$ cat config.mk
export PLATFORM = asap7
export DESIGN_NAME = vga_capture
export DESIGN_NICKNAME = d
export VERILOG_FILES = /design/src/rtl/hdr_pkg.sv /design/src/rtl/capture_fifo.sv /design/src/rtl/vga_capture.sv
export SDC_FILE = /design/constraint.sdc
export NUM_CORES = 1
export LEC_CHECK = 0
export BUFFER_PORTS_ARGS = -buffer_cell BUFx2_ASAP7_75t_R
export CORE_ASPECT_RATIO = 1.75
export CORE_MARGIN = 0.75
export CORE_UTILIZATION = 60
export CORNER = BC
export DETAILED_ROUTE_END_ITERATION = 12
export PLACE_DENSITY = 0.79
export RECOVER_POWER = 25
export SETUP_SLACK_MARGIN = 2.0
export SLEW_MARGIN = 20
export SYNTH_ARGS = -nofsm -noshare
export SYNTH_HDL_FRONTEND = slang
export SYNTH_SLANG_ARGS = --single-unit
export TNS_END_PERCENT = 10
$ cat constraint.sdc
# times in ps, capacitances in fF
create_clock -name i_clk_25M -period 1120 [get_ports i_clk_25M]
set_input_delay 168 -clock i_clk_25M [delete_from_list [all_inputs] [get_ports i_clk_25M]]
set_output_delay 168 -clock i_clk_25M [all_outputs]
set_load 1 [all_outputs]
$ cat src/rtl/hdr_pkg.sv
// Shared types and constants for the HDR capture / VGA display pipeline.
package hdr_pkg;

  localparam int H_ACT_DFLT = 640;
  localparam int V_ACT_DFLT = 480;
  localparam int SRAM_AW    = 20;
  localparam int SRAM_DW    = 16;

  typedef enum logic [1:0] {
    S_IDLE    = 2'd0,
    S_ARM     = 2'd1,
    S_CAPTURE = 2'd2,
    S_DRAIN   = 2'd3
  } capture_state_e;

  typedef struct packed {
    logic [SRAM_AW-1:0] addr;
    logic [SRAM_DW-1:0] data;
  } fifo_entry_t;

  // The display path expects the pixel in the low byte of each word.
  function automatic logic [SRAM_DW-1:0] pack_pixel(input logic [7:0] pix);
    return {8'h00, pix};
  endfunction

endpackage

$ cat src/rtl/capture_fifo.sv
// Synchronous FIFO of DEPTH entries of type T; DEPTH must be a power of two >= 2.
// A push is accepted when not full, or when a pop is honoured in the same cycle.
module capture_fifo #(
  parameter int  DEPTH = 4,
  parameter type T     = logic [7:0]
) (
  input  logic clk,
  input  logic rst,
  input  logic push,
  input  logic pop,
  input  T     din,
  output logic full,
  output logic empty,
  output T     head
);

  localparam int            PW       = (DEPTH > 1) ? $clog2(DEPTH) : 1;
  localparam logic [PW:0]   FULL_CNT = (PW+1)'(DEPTH);
  localparam logic [PW:0]   CNT_ONE  = (PW+1)'(1);
  localparam logic [PW-1:0] PTR_ONE  = PW'(1);

  logic [PW-1:0] wr_ptr_q, wr_ptr_d;
  logic [PW-1:0] rd_ptr_q, rd_ptr_d;
  logic [PW:0]   count_q, count_d;
  T              mem_q [DEPTH];
  T              mem_d [DEPTH];
  logic          do_push_s, do_pop_s;

  // Next-state for pointers, occupancy and storage.
  always_comb begin
    do_pop_s  = pop && (count_q != '0);
    do_push_s = push && ((count_q != FULL_CNT) || do_pop_s);
    mem_d     = mem_q;
    wr_ptr_d  = wr_ptr_q;
    rd_ptr_d  = rd_ptr_q;
    if (do_push_s) begin
      mem_d[wr_ptr_q] = din;
      wr_ptr_d        = wr_ptr_q + PTR_ONE;
    end else begin
      wr_ptr_d = wr_ptr_q;
    end
    if (do_pop_s) begin
      rd_ptr_d = rd_ptr_q + PTR_ONE;
    end else begin
      rd_ptr_d = rd_ptr_q;
    end
    case ({do_push_s, do_pop_s})
      2'b10:   count_d = count_q + CNT_ONE;
      2'b01:   count_d = count_q - CNT_ONE;
      default: count_d = count_q;
    endcase
  end

  // Storage and pointer registers.
  always_ff @(posedge clk or posedge rst) begin
    if (rst) begin
      wr_ptr_q <= '0;
      rd_ptr_q <= '0;
      count_q  <= '0;
      for (int i = 0; i < DEPTH; i++) begin
        mem_q[i] <= '0;
      end
    end else begin
      wr_ptr_q <= wr_ptr_d;
      rd_ptr_q <= rd_ptr_d;
      count_q  <= count_d;
      mem_q    <= mem_d;
    end
  end

  assign full  = (count_q == FULL_CNT);
  assign empty = (count_q == '0);
  assign head  = mem_q[rd_ptr_q];

endmodule

$ cat src/rtl/vga_capture.sv
// Captures one H_ACT x V_ACT frame from an 8-bit fval/lval stream into SRAM words.
// Build option CAPTURE_TESTPAT_EN replaces the captured pixel with x[7:0]^y[7:0].
module vga_capture
  import hdr_pkg::*;
#(
  parameter int H_ACT      = H_ACT_DFLT,
  parameter int V_ACT      = V_ACT_DFLT,
  parameter int FIFO_DEPTH = 4
) (
  input  logic               i_clk_25M,
  input  logic               i_rst,
  input  logic               i_start_capture,
  input  logic               i_fval,
  input  logic               i_lval,
  input  logic [7:0]         i_pixel,
  output logic               o_wr_req,
  output logic [SRAM_AW-1:0] o_addr_capture,
  output logic [SRAM_DW-1:0] o_wdata,
  input  logic               i_wr_ack,
  output logic               o_busy,
  output logic               o_done,
  output logic               o_overflow
);

  localparam logic [SRAM_AW-1:0] H_W   = SRAM_AW'(H_ACT);
  localparam logic [SRAM_AW-1:0] V_W   = SRAM_AW'(V_ACT);
  localparam logic [SRAM_AW-1:0] ONE_W = SRAM_AW'(1);

  capture_state_e     state_q, state_d;
  logic               fval_q, lval_q, fval_prev_q, lval_prev_q;
  logic [7:0]         pix_q;
  logic [SRAM_AW-1:0] x_q, x_d, y_q, y_d, base_q, base_d;
  logic               ovf_q, ovf_d, busy_q, busy_d, done_q, done_d;

  logic               frame_rise_s, frame_fall_s, line_fall_s, active_s;
  logic               push_s, pop_s, full_s, empty_s;
  logic [7:0]         pix_sel_s;
  fifo_entry_t        push_entry_s, head_s;

`ifdef CAPTURE_TESTPAT_EN
  assign pix_sel_s = x_q[7:0] ^ y_q[7:0];
`else
  assign pix_sel_s = pix_q;
`endif

  assign push_entry_s.addr = base_q + x_q;
  assign push_entry_s.data = pack_pixel(pix_sel_s);

  // Capture control: counters, push decision, overflow and state transitions.
  always_comb begin
    state_d      = state_q;
    x_d          = x_q;
    y_d          = y_q;
    base_d       = base_q;
    ovf_d        = ovf_q;
    done_d       = 1'b0;
    push_s       = 1'b0;
    frame_rise_s = fval_q && !fval_prev_q;
    frame_fall_s = !fval_q && fval_prev_q;
    line_fall_s  = !lval_q && lval_prev_q;
    pop_s        = !empty_s && i_wr_ack;
    // The rising-edge cycle already carries the first pixel of the frame.
    active_s     = (state_q == S_CAPTURE) || ((state_q == S_ARM) && frame_rise_s);

    if (active_s && fval_q && lval_q && (x_q < H_W) && (y_q < V_W)) begin
      push_s = 1'b1;
      x_d    = x_q + ONE_W;
      if (full_s && !pop_s) begin
        ovf_d = 1'b1;
      end else begin
        ovf_d = ovf_q;
      end
    end else if (active_s && line_fall_s && (x_q != '0)) begin
      base_d = base_q + H_W;
      y_d    = y_q + ONE_W;
      x_d    = '0;
    end else begin
      x_d = x_q;
    end

    case (state_q)
      S_IDLE: begin
        if (i_start_capture) begin
          state_d = S_ARM;
          x_d     = '0;
          y_d     = '0;
          base_d  = '0;
          ovf_d   = 1'b0;
        end else begin
          state_d = S_IDLE;
        end
      end
      S_ARM: begin
        if (frame_rise_s) begin
          state_d = S_CAPTURE;
        end else begin
          state_d = S_ARM;
        end
      end
      S_CAPTURE: begin
        if (frame_fall_s || (y_d >= V_W)) begin
          state_d = S_DRAIN;
        end else begin
          state_d = S_CAPTURE;
        end
      end
      S_DRAIN: begin
        if (empty_s) begin
          state_d = S_IDLE;
          done_d  = 1'b1;
        end else begin
          state_d = S_DRAIN;
        end
      end
      default: begin
        state_d = S_IDLE;
      end
    endcase

    busy_d = (state_d != S_IDLE);
  end

  // Input stream registers and edge-detect history.
  always_ff @(posedge i_clk_25M or posedge i_rst) begin
    if (i_rst) begin
      fval_q      <= 1'b0;
      lval_q      <= 1'b0;
      pix_q       <= 8'h00;
      fval_prev_q <= 1'b0;
      lval_prev_q <= 1'b0;
    end else begin
      fval_q      <= i_fval;
      lval_q      <= i_lval;
      pix_q       <= i_pixel;
      fval_prev_q <= fval_q;
      lval_prev_q <= lval_q;
    end
  end

  // FSM state, counters and registered status outputs.
  always_ff @(posedge i_clk_25M or posedge i_rst) begin
    if (i_rst) begin
      state_q <= S_IDLE;
      x_q     <= '0;
      y_q     <= '0;
      base_q  <= '0;
      ovf_q   <= 1'b0;
      busy_q  <= 1'b0;
      done_q  <= 1'b0;
    end else begin
      state_q <= state_d;
      x_q     <= x_d;
      y_q     <= y_d;
      base_q  <= base_d;
      ovf_q   <= ovf_d;
      busy_q  <= busy_d;
      done_q  <= done_d;
    end
  end

  capture_fifo #(
    .DEPTH (FIFO_DEPTH),
    .T     (fifo_entry_t)
  ) u_fifo (
    .clk   (i_clk_25M),
    .rst   (i_rst),
    .push  (push_s),
    .pop   (pop_s),
    .din   (push_entry_s),
    .full  (full_s),
    .empty (empty_s),
    .head  (head_s)
  );

  assign o_wr_req       = !empty_s;
  assign o_addr_capture = head_s.addr;
  assign o_wdata        = head_s.data;
  assign o_busy         = busy_q;
  assign o_done         = done_q;
  assign o_overflow     = ovf_q;

endmodule

; Word-level counts from Yosys, hierarchy flattened
; Index checks and enable logic that the tools add are counted.
[classes]
add_sub_neg = 8
mul = 0
n_div = 0
magnitude_cmp = 6
n_eq_ne = 7
n_shift = 0
muxes = 31
n_bitwise = 2
reduce_logical = 29
[op_table]
columns = cell, count
row1 = $mux 20, 12
row2 = $bwmux 144, 1
row3 = $mux 36, 3
row4 = $bmux 36 s2, 1
row5 = $demux 36 s2, 1
row6 = $add 20x1->20 const B, 2
row7 = $add 20x10->20 const B, 1
row8 = $add 20x20->20, 1
row9 = $ge 20x9->1 const B, 1
row10 = $lt 20x10->1 const B, 1
row11 = $lt 20x9->1 const B, 1
row12 = $reduce_bool 20->1, 1
row13 = $logic_and 1x1->1, 15
row14 = $mux 1, 9
row15 = $pmux 2 s4, 1
row16 = $eq 2x2->1 const B, 3
row17 = $ge 3x3->1 const B, 2
row18 = $not 2->3, 2
row19 = $pmux 3 s2, 1
row20 = $logic_not 1->1, 5
row21 = $add 2x1->2 const B, 2
row22 = $eq 2x1->1 const B, 2
row23 = $mux 2, 2
row24 = $reduce_bool 2->1, 2
row25 = other kinds (9), 11
[word_totals]
register_bits = 228
latchBits = 0
ram_bits = 0
romBits = 0
in_bits = 14
mem_count = 0

; Logic depth before layout (Yosys ltp)
; Gate-level depths: netlist of the first run.
[depth]
ltp_word = 14
mapped_depth = 13
mapped_depth_nobuf = 9

; Modules after synthesis
; A second synthesis of the first run with hierarchy kept.
[hier_totals]
cells_unflattened = 1300
hier_area_um2 = 179.334
[by_module_without_submodules]
columns = module, n_inst, cells_each, area_each_um2
row1 = capture_fifo, 1, 877, 118.360
row2 = vga_capture, 1, 423, 60.974

; Least setup slack after synthesis of the first run
; Ideal clock, no wire load.
[synth_timing]
kind = input to register
startpoint = input i_wr_ack
endpoint = register u_fifo.mem_q[0] (netlist name)
setup_ps = 14.7
arrival_ps = 313.5
required_time_ps = 1105.3
path_slack_ps = 791.9
path_stages = 7
path_buffers = 1
path_cell_list = OR4x1 -> NAND2x1 -> NOR2x1 -> AND2x4 -> BUFx2 -> NAND2x1 -> OA21x2
[synth_via]
elab_chain_cells = 4
[synth_lines]
columns = item, line_no
row1 = from (decl), vga_capture.sv:19  ; input logic i_wr_ack,
row2 = $logic_and 1x1->1, vga_capture.sv:61  ; pop_s = !empty_s && i_wr_ack;
row3 = $logic_and 1x1->1, capture_fifo.sv:31  ; do_pop_s = pop && (count_q != '0);
row4 = $logic_or 1x1->1, capture_fifo.sv:32  ; do_push_s = push && ((count_q != FULL_CNT) || do_pop_s);
row5 = $logic_and 1x1->1, capture_fifo.sv:32
row6 = to (signal assigned), capture_fifo.sv:67  ; mem_q <= mem_d;
row7 = to (decl), capture_fifo.sv:25  ; T mem_q [DEPTH];
; No other way between the ends.
; A chain may end at the register's enable or synchronous reset.

; Worst setup path in the final report of the first run
[layout_timing]
startpoint = register u_fifo.rd_ptr_q[0]
endpoint = output o_addr_capture[14]
[layout_via]
elab_chain_cells = 4
[layout_lines]
columns = item, line_no
row1 = from (decl), capture_fifo.sv:23  ; logic [PW-1:0] rd_ptr_q, rd_ptr_d;
row2 = from (signal assigned), capture_fifo.sv:65  ; rd_ptr_q <= rd_ptr_d;
row3 = $not 2->3 (implied by the code), capture_fifo.sv:73  ; assign head = mem_q[rd_ptr_q];
row4 = $bmux 36 s2, capture_fifo.sv:73
row5 = $mux 36 (implied by the code) (2 in a row), capture_fifo.sv:73
row6 = to (decl), vga_capture.sv:17  ; output logic [SRAM_AW-1:0] o_addr_capture,
; No other way between the ends. The select of a mux whose other input is x is not followed.

==> results.json, run 1 <==
{
  "crit_path_max_incr_delay_ps": 108,
  "grt_usage": 0.111,
  "syn_avg_cell_area_um2": 0.148,
  "slew_viol_final": 192,
  "pin_count": 54,
  "async_flop_share": 1.00,
  "violations": "max-capacitance violations, max-slew violations",
  "holdWs_ps": 39.2,
  "timing.setup.tns_ps": 0,
  "ys_seq_area_frac": 0.488,
  "diodes": 0,
  "h-tree-depth": 4,
  "syn_inst": 992,
  "cp.required_ps": 952,
  "min_period_over_period": 0.482,
  "post-route-drc-count": 0,
  "synth_area_um2": 147,
  "drive_gt1_frac": 0.273,
  "vias": 9254,
  "p_leak_nw": 81.5,
  "finalHoldViolations": 0,
  "rows": 76,
  "final_cell_area_um2": 163,
  "cts_tree": "built",
  "cp_max_fo": 30,
  "post-route-util": 0.675,
  "die_h_um": 22.2,
  "hpwl_um": 1760,
  "synth_comb_area_leader": "simple AND/OR/NAND/NOR gates",
  "status": "finished, violations left",
  "coreArea_um2": 242,
  "drt_pass1_iterations": 4,
  "yosysUniqueCellTypes": 44,
  "die_width_um": 13.3,
  "grt_overflow": 0,
  "fmax_mhz": 1850,
  "grt_max_degree": 116,
  "grt_pass1_wl_um": 4210,
  "die_area_um2": 296,
  "synth_xor_area_frac": 0.0504,
  "ctsHoldBuffers": 0,
  "grt_pass1_vias": 8608,
  "p_per_area_nw_per_um2": 6330,
  "multi_input_area_um2": 65.7,
  "regArea_um2": 71.6,
  "cp.arrival_ps": 372,
  "synth_compound_area_frac": 0.180,
  "pre_cts_ws_ps": 652,
  "min_period_ps": 540,
  "crit_path_top_delay_cell": "DFFASRHQNx1",
  "viasPerCell": 6.88,
  "clock_latency_ps": 66,
  "end_kind": "primary output",
  "start_util": 0.608,
  "yosys_warnings": 1,
  "drtIter0Drc": 238,
  "wire_per_inst_um": 1.90,
  "cts_setup_buffers": 0,
  "ant_nets": 0,
  "portBuffers": 45,
  "cp-start-kind": "flip-flop",
  "rsz0062_at_grt": "false",
  "worstMarginPinSlew_ps": 467,
  "nFillCells": 1284,
  "hold_path.class": "flip-flop to flip-flop",
  "clockBufferDepth": 2,
  "synth_ff_type": "DFFASRHQNx1",
  "fin_nets": 1195,
  "path_class": "flip-flop to primary output",
  "gp_congestion": 0.555,
  "slew_headroom": -0.461,
  "tritoncts.num_buffers": 17,
  "cp_cell_sequence": "INVx1, OA211x2, AO21x1, BUFx2",
  "finalSetupViolCount": 0,
  "syn2layout_area_growth_pct": 11.1,
  "drt_wl_total_um": 2560,
  "ys_seq_elements": 189,
  "setup_ws_ps": 580,
  "clock-root-buffer": "BUFx4",
  "placed_area_um2": 158,
  "finClkSkew_ps": 5.55,
  "synth_simple_gate_area_share": 0.211,
  "path_clk_slew_ps": 13,
  "ctsResizeCount": 0,
  "clock_sinks": 189,
  "synthAdderAreaFrac": 0.00715,
  "ir_worst_vdd_uv": 2750,
  "max_cap_violations": 2
}
## cell usage in the layout (no fill, tap or decap), types with 4 or more instances in the layout
| cell | count |
|---|---|
| AND2x2 | 43 |
| AND3x1 | 29 |
| AND4x1 | 13 |
| AND5x1 | 5 |
| AO21x1 | 88 |
| AOI21x1 | 23 |
| BUFx10 | 16 |
| BUFx12 | 4 |
| BUFx2 | 47 |
| DFFASRHQNx1 | 189 |
| INVx1 | 78 |
| MAJx2 | 8 |
| NAND2x1 | 115 |
| NOR2x1 | 69 |
| OA211x2 | 35 |
| OA21x2 | 83 |
| OAI21x1 | 11 |
| OR2x2 | 24 |
| OR3x1 | 22 |
| OR4x1 | 9 |
| OR5x1 | 6 |
| TIEHIx1 | 189 |
| TIELOx1 | 8 |
| XNOR2x2 | 23 |
| XOR2x2 | 22 |
## per-stage QoR
stage | power (mW) | cells
floorplan | 0.753 | 1187
global placement | 0.812 | 1314
detailed placement | 0.816 | 1314
CTS | 1.03 | 1345
global route | 1.07 | 1345
finish | 1.03 | 1345
## Yosys cell counts, types with 3 or more instances
cell / count / area (um2)
DFFASRHQNx1: 189 / 71.6
NAND2x1: 115 / 10.1
AO21x1: 88 / 7.70
OA21x2: 83 / 8.47
INVx1: 77 / 3.37
NOR2x1: 69 / 6.04
BUFx2: 57 / 4.16
AND2x2: 43 / 3.76
OA211x2: 35 / 4.08
AND3x1: 29 / 2.54
OR2x2: 24 / 2.10
AOI21x1: 23 / 2.68
XNOR2x2: 23 / 3.69
OR3x1: 22 / 1.92
XOR2x2: 22 / 3.53
AND4x1: 12 / 1.22
OAI21x1: 11 / 1.28
BUFx3: 10 / 0.875
MAJx2: 8 / 1.05
OR4x1: 8 / 0.816
OR5x1: 6 / 0.700
AND5x1: 5 / 0.583
BUFx6f: 5 / 0.729
AO221x1: 3 / 0.437
## where the power goes
part,switching (mW),leakage [nW],internal (mW)
sequential,0.0730,21.5,0.327
clock,0.0930,5.02,0.125
combinational,0.180,55.0,0.234
## per-layer routing
| metal | global-route usage | wire length [um] | share of wire |
|---|---|---|---|
| M2 | 0.224 | 834 | 0.33 |
| M3 | 0.263 | 1500 | 0.59 |
| M4 | 0.0268 | 180 | 0.070 |
| M5 | 0.0250 | 43 | 0.017 |
| M6 | 0 | 0 | 0 |
| M7 | 0 | 0 | 0 |
## worst max-delay path, delay by kind of cell, from the launching register on
family | cells | cell delay (ps)
buffers and inverters | 2 | 106
AOI/OAI and AO/OA | 2 | 80
DFF | 1 | 108
## registers in the layout, indices dropped and copies added, names as in the netlist
register and flops:
base_q 13, fval_prev_q 1, fval_q 1, lval_prev_q 1, lval_q 1, o_busy 1, o_done 1, o_overflow 1
pix_q 8, state_q 2, u_fifo.count_q 3, u_fifo.mem_q 112, u_fifo.rd_ptr_q 2, u_fifo.wr_ptr_q 2, x_q 20, y_q 20
## final cells by class
type                            instances  area share
Inverter                               78      0.0209
Timing Repair Buffer                   48      0.0220
Multi-Input combinational cell        650       0.403
Tap cell                              152      0.0272
Tie cell                              197      0.0528
Clock inverter                          6     0.00456
Clock buffer                           25      0.0300
Sequential cell                       189       0.439
## worst paths after layout
check | startpoint | end | slack (ps) | cells after the start
min in group asynchronous | i_rst | x_q[18]$_DFF_PP0_ | 220 | 2
hold / removal | lval_q$_DFF_PP0_ | lval_prev_q$_DFF_PP0_ | 39 | 1
hold reg to reg | lval_q$_DFF_PP0_ | lval_prev_q$_DFF_PP0_ | 39 | 1
max in group asynchronous | i_rst | u_fifo.rd_ptr_q[1]$_DFFE_PP0P_ | 611 | 3
setup / recovery | u_fifo.rd_ptr_q[0]$_DFFE_PP0P_ | o_addr_capture[14] | 580 | 4
setup reg to reg | y_q[15]$_DFF_PP0_ | u_fifo.mem_q[75]$_DFFE_PP0P_ | 723 | 8
## cell families (layout without fill, tap and decap cells)
kind of cell / after synthesis / count (layout)
AOI/OAI and AO/OA: 254 / 254
other: 2 / 197
buffers and inverters: 151 / 157
and+or+nand+nor: 342 / 342
adders and majority gates: 8 / 8
DFF: 189 / 189
xor gates and xnor gates: 46 / 46
No activity file was read; power rests on OpenSTA's default activity.
==> inputs of run 2 (changes only) <==
- clock period: 1120 -> 550 ps (I/O delays scaled with it)
==> run 2 against run 1 <==
Compared with the run above:
- count of clock-buffer cells in the layout is 1 lower
- critical path depth is 1 higher
- total power is 100% higher
- final area hardly changed
- sequential power is 100% higher
- register-to-register slack worse by 560 ps
- the flow now finishes without violations
- die area stayed put
- via count is 0.25% higher
- largest power group unchanged
- combinational power is 110% higher
- hold slack worse by 24 ps
- clock power is 90% higher
- wire length is 0.47% lower
==> results.json, run 2 (same netlist as run 1, synthesis figures left out) <==
{
  "coreArea_um2": 242,
  "min_from": "i_pixel[6]",
  "ctsHoldBuffers": 0,
  "grt_pass1_wl_um": 4180,
  "hpwl_um": 1750,
  "timing.setup.tns_ps": 0,
  "grt_usage": 0.111,
  "min_period_ps": 394,
  "cp-start-kind": "flip-flop",
  "ctsResizeCount": 0,
  "finClkSkew_ps": 5.13,
  "top_register": "u_fifo.mem_q",
  "hold_path.class": "input port to flip-flop",
  "grt_pass1_vias": 8720,
  "drt_pass1_iterations": 4,
  "grt.m2_usage": 0.224,
  "post-route-drc-count": 0,
  "multi_input_area_um2": 65.8,
  "use_m3": 0.262,
  "wire_per_inst_um": 1.89,
  "syn2layout_area_growth_pct": 11.1,
  "gp_congestion": 0.553,
  "rows": 76,
  "regArea_um2": 71.6,
  "clock_sinks": 189,
  "start_util": 0.608,
  "critPathLaunch": "u_fifo.rd_ptr_q[1]$_DFFE_PP0P_",
  "path_clk_slew_ps": 14,
  "p_per_area_nw_per_um2": 12700,
  "max_cap_violations": 0,
  "fin_nets": 1203,
  "gr-max-usage-layer": "M3",
  "rsz0062_at_grt": "false",
  "viasPerCell": 6.87,
  "drt_wl_total_um": 2550,
  "path_class": "flip-flop to primary output",
  "portBuffers": 45,
  "grt_overflow": 0,
  "p_leak_nw": 81.7,
  "clockBufferDepth": 2,
  "nFillCells": 1302,
  "placed_area_um2": 158,
  "die_h_um": 22.2,
  "die_width_um": 13.3,
  "finalHoldViolations": 0,
  "h-tree-depth": 4,
  "cp.required_ps": 468,
  "drtIter0Drc": 281,
  "r2r-start": "y_q[15]$_DFF_PP0_",
  "top_regs": "u_fifo.mem_q (112), x_q (20), y_q (20)",
  "diodes": 0,
  "pin_count": 54,
  "cts_setup_buffers": 0,
  "grt_util_m4": 0.0245,
  "cts_tree": "built",
  "clock-root-buffer": "BUFx4",
  "clock_latency_ps": 65,
  "tritoncts.num_buffers": 17,
  "drive_gt1_frac": 0.279,
  "cp.arrival_ps": 311,
  "largest_register_ffs": 112,
  "cp_max_fo": 42,
  "vias": 9277,
  "final_cell_mix": "DFFASRHQNx1, TIEHIx1, NAND2x1",
  "slew_viol_final": 0,
  "finalSetupViolCount": 0,
  "die_area_um2": 296,
  "ant_nets": 0,
  "ir_worst_vdd_uv": 3480,
  "worstMarginPinSlew_ps": 230,
  "final_cell_area_um2": 163,
  "min_period_over_period": 0.715,
  "grt_max_degree": 93,
  "fmax_mhz": 2540,
  "slew_headroom": 0.283,
  "end_kind": "primary output",
  "status": "finished, final reports clean"
}
## run 2: cell count changes in the layout (fill, tap and decap cells not counted), sizes merged
| cell | previous run | this run |
|---|---|---|
| CKINVDC | 1 | 0 |
| BUF | 73 | 80 |
## run 2: worst max-delay path, cell delays in order (launching register included)
cell         delay [ps]
DFFASRHQNx1         113
BUFx6f               46
NAND2x1               9
OA211x2              26
AO21x1               16
BUFx2                14
## run 2: final cells by class
type / count / area share
multi-input cells: 650 / 0.403
inverters: 78 / 0.0210
clock inverters: 5 / 0.00223
flip-flops and latches: 189 / 0.439
clock buffers: 24 / 0.0280
repair buffers: 56 / 0.0265
well taps: 152 / 0.0272
tie cells: 197 / 0.0528
## run 2: path summary, 6_finish.rpt
check,cells past startpoint,slack (ps),end
worst min-delay path,1,16,pix_q[6]$_DFF_PP0_
min in group asynchronous,2,34,base_q[19]$_DFF_PP0_
worst max register to register,8,161,u_fifo.mem_q[73]$_DFFE_PP0P_
max in group asynchronous,4,352,u_fifo.mem_q[16]$_DFFE_PP0P_
worst max-delay path,5,156,o_addr_capture[18]
worst min register to register,1,40,u_fifo.mem_q[29]$_DFFE_PP0P_
## run 2: metal layers
layer  up-vias  routed length (um)
M1        3475                   -
M2        5274                 833
M3         482                1480
M4          46                 190
M5           0                  46
M6           0                   0
M7           -                   0
## run 2: where the power goes
part           total, mW  switching [mW]  internal [mW]
clock network      0.414           0.180          0.234
logic              0.862           0.384          0.478
registers          0.802           0.138          0.663
## run 2: metrics by stage
step	hold WS (ps)	instances	util	setup slack (ps)	power [mW]
final	15.5	1351	0.675	156	2.08
after global routing	11.0	1351	0.675	142	2.15
after CTS	12.9	1349	0.675	159	2.08
after detailed placement	39.9	1320	0.655	170	1.67
after global placement	38.6	1320	0.655	174	1.66
after floorplan	37.4	1187	-	111	1.53
==> inputs of run 3 (changes only) <==
- clock period: 550 -> 410 ps (I/O delays scaled with it)
==> run 3 against run 2 <==
Compared with the run above:
- combinational power increased by 36%
- largest cell class unchanged
- final area increased by 1.1%
- first-iteration DRC count decreased by 63%
- wire length decreased by 0.27%
- count of clock-buffer cells in the layout decreased by 4
- critical endpoint is now u_fifo.mem_q[54]$_DFFE_PP0P_
- utilization increased by 0.77 points
- sequential cell count unchanged
- setup slack got worse by 98 ps
- hold slack got worse by 10 ps
- register-to-register slack got worse by 100 ps
- clock skew increased by 0.19 ps
- global-route usage decreased by 0.079 points
- the flow now finishes with violations (max-capacitance violations, max-slew violations)
==> results.json, run 3 (same netlist as run 1, synthesis figures left out) <==
{
  "status": "finished, violations left",
  "violations": "max-capacitance violations, max-slew violations",
  "critPathLaunch": "y_q[15]$_DFF_PP0_",
  "finalSetupViolCount": 0,
  "hpwl_um": 1770,
  "wire_per_inst_um": 1.85,
  "crit_path_top_delay_cell": "DFFASRHQNx1",
  "viasPerCell": 6.74,
  "ctsResizeCount": 0,
  "cp.arrival_ps": 400,
  "rows": 76,
  "vias": 9253,
  "drt_pass1_iterations": 4,
  "hold_path.class": "input port to flip-flop",
  "cp_cell_sequence": "AND2x2, AND5x1, AND5x1, AND4x1, AND2x4, NAND2x1, OR2x2, NAND2x1, OA21x2",
  "clock_latency_ps": 66,
  "pre_cts_ws_ps": 67.5,
  "gp_congestion": 0.553,
  "syn2layout_area_growth_pct": 12.4,
  "die_area_um2": 296,
  "r2r-start": "y_q[15]$_DFF_PP0_",
  "timing.setup.tns_ps": 0,
  "top_register": "u_fifo.mem_q",
  "top_regs": "u_fifo.mem_q (112), x_q (20), y_q (20)",
  "largest_register_ffs": 112,
  "cts_tree": "built",
  "multi_input_area_um2": 65.8,
  "die_h_um": 22.2,
  "grt_max_degree": 75,
  "drive_gt1_frac": 0.292,
  "worst-path-buf-inv": 0,
  "ir_worst_vdd_uv": 4750,
  "path_clk_slew_ps": 15,
  "end_kind": "flip-flop",
  "crit_family": "simple AND/OR/NAND/NOR gates",
  "h-tree-depth": 4,
  "finalHoldViolations": 0,
  "clock-root-buffer": "BUFx4",
  "start_util": 0.608,
  "rsz0062_at_grt": "false",
  "finClkSkew_ps": 5.32,
  "cp.required_ps": 459,
  "clock_sinks": 189,
  "min_period_over_period": 0.856,
  "min_period_ps": 351,
  "pin_count": 54,
  "portBuffers": 45,
  "diodes": 0,
  "p_per_area_nw_per_um2": 16900,
  "setup_ws_ps": 58.9,
  "fin_nets": 1222,
  "grt_pass1_wl_um": 4130,
  "cp-start-kind": "flip-flop",
  "crit_path_max_incr_delay_ps": 63,
  "grt_usage": 0.110,
  "ant_nets": 0,
  "coreArea_um2": 242,
  "nFillCells": 1288,
  "drt_wl_total_um": 2540,
  "cp_max_fo": 35,
  "drtIter0Drc": 105,
  "slew_headroom": -0.501,
  "final_cell_mix": "DFFASRHQNx1, TIEHIx1, NAND2x1",
  "tritoncts.num_buffers": 17,
  "max_cap_violations": 1,
  "min_from": "i_pixel[5]",
  "grt_overflow": 0,
  "regArea_um2": 71.6,
  "worstMarginPinSlew_ps": 480,
  "path_class": "flip-flop to flip-flop",
  "clockBufferDepth": 2,
  "die_width_um": 13.3,
  "p_leak_nw": 83.2,
  "grt_pass1_vias": 8541,
  "post-route-drc-count": 0,
  "slew_viol_final": 75,
  "fmax_mhz": 2850
}
[run 3: cell count changes in the layout (fill, tap and decap cells not counted), sizes merged]
cell	delta
CKINVDC	+1
INV	+6
BUF	+15
[run 3: layout make-up]
type                            instances  share of cell area
Tie cell                              197              0.0522
Timing Repair Buffer                   75              0.0359
Tap cell                              152              0.0269
Inverter                               78              0.0208
Multi-Input combinational cell        650               0.399
Clock inverter                         12             0.00742
Sequential cell                       189               0.434
Clock buffer                           20              0.0240
[run 3: per-stage QoR]
step / total power [mW] / std cells / cell area [um2] / util / hold WS, ps
floorplan: 2.05 / 1187 / 155 / - / 37.4
global placement: 2.24 / 1331 / 159 / 0.659 / 39.2
detailed placement: 2.25 / 1331 / 159 / 0.659 / 39.6
CTS: 2.80 / 1373 / 165 / 0.683 / 3.97
global route: 2.89 / 1373 / 165 / 0.683 / 0.881
finish: 2.79 / 1373 / 165 / 0.683 / 5.34
[run 3: final timing paths]
check | end | slack [ps] | depth (start not counted)
hold reg to reg | lval_prev_q$_DFF_PP0_ | 39 | 1
setup / recovery | u_fifo.mem_q[54]$_DFFE_PP0P_ | 59 | 9
setup reg to reg | u_fifo.mem_q[54]$_DFFE_PP0P_ | 59 | 9
min in group asynchronous | fval_q$_DFF_PP0_ | 104 | 2
max in group asynchronous | u_fifo.mem_q[34]$_DFFE_PP0P_ | 130 | 3
hold / removal | pix_q[5]$_DFF_PP0_ | 5 | 2
[run 3: power breakdown]
part | switching [mW] | total, mW | internal [mW]
Sequential | 0.178 | 1.07 | 0.891
Combinational | 0.520 | 1.17 | 0.652
Clock | 0.265 | 0.551 | 0.286
[run 3: worst reg2reg max path, stage delays in order (launching register included)]
cell and delay [ps]:
DFFASRHQNx1 63, AND2x2 22, AND5x1 30, AND5x1 29, AND4x1 47, AND2x4 25, NAND2x1 10, OR2x2 63
NAND2x1 28, OA21x2 18
[run 3: timing repair]
action | in CTS | in global routing
hold buffers | 10 | 0
endpoints found under the hold margin | 10 | 0
setup buffers | 0 | 0
[run 3: per-layer routing]
metal  track usage  up-vias  wire (um)
M7               0        -          0
M6               0        0          0
M5          0.0278        0         48
M4          0.0241       50        159
M3           0.260      392       1480
M2           0.222     5296        849
M1               -     3515          -
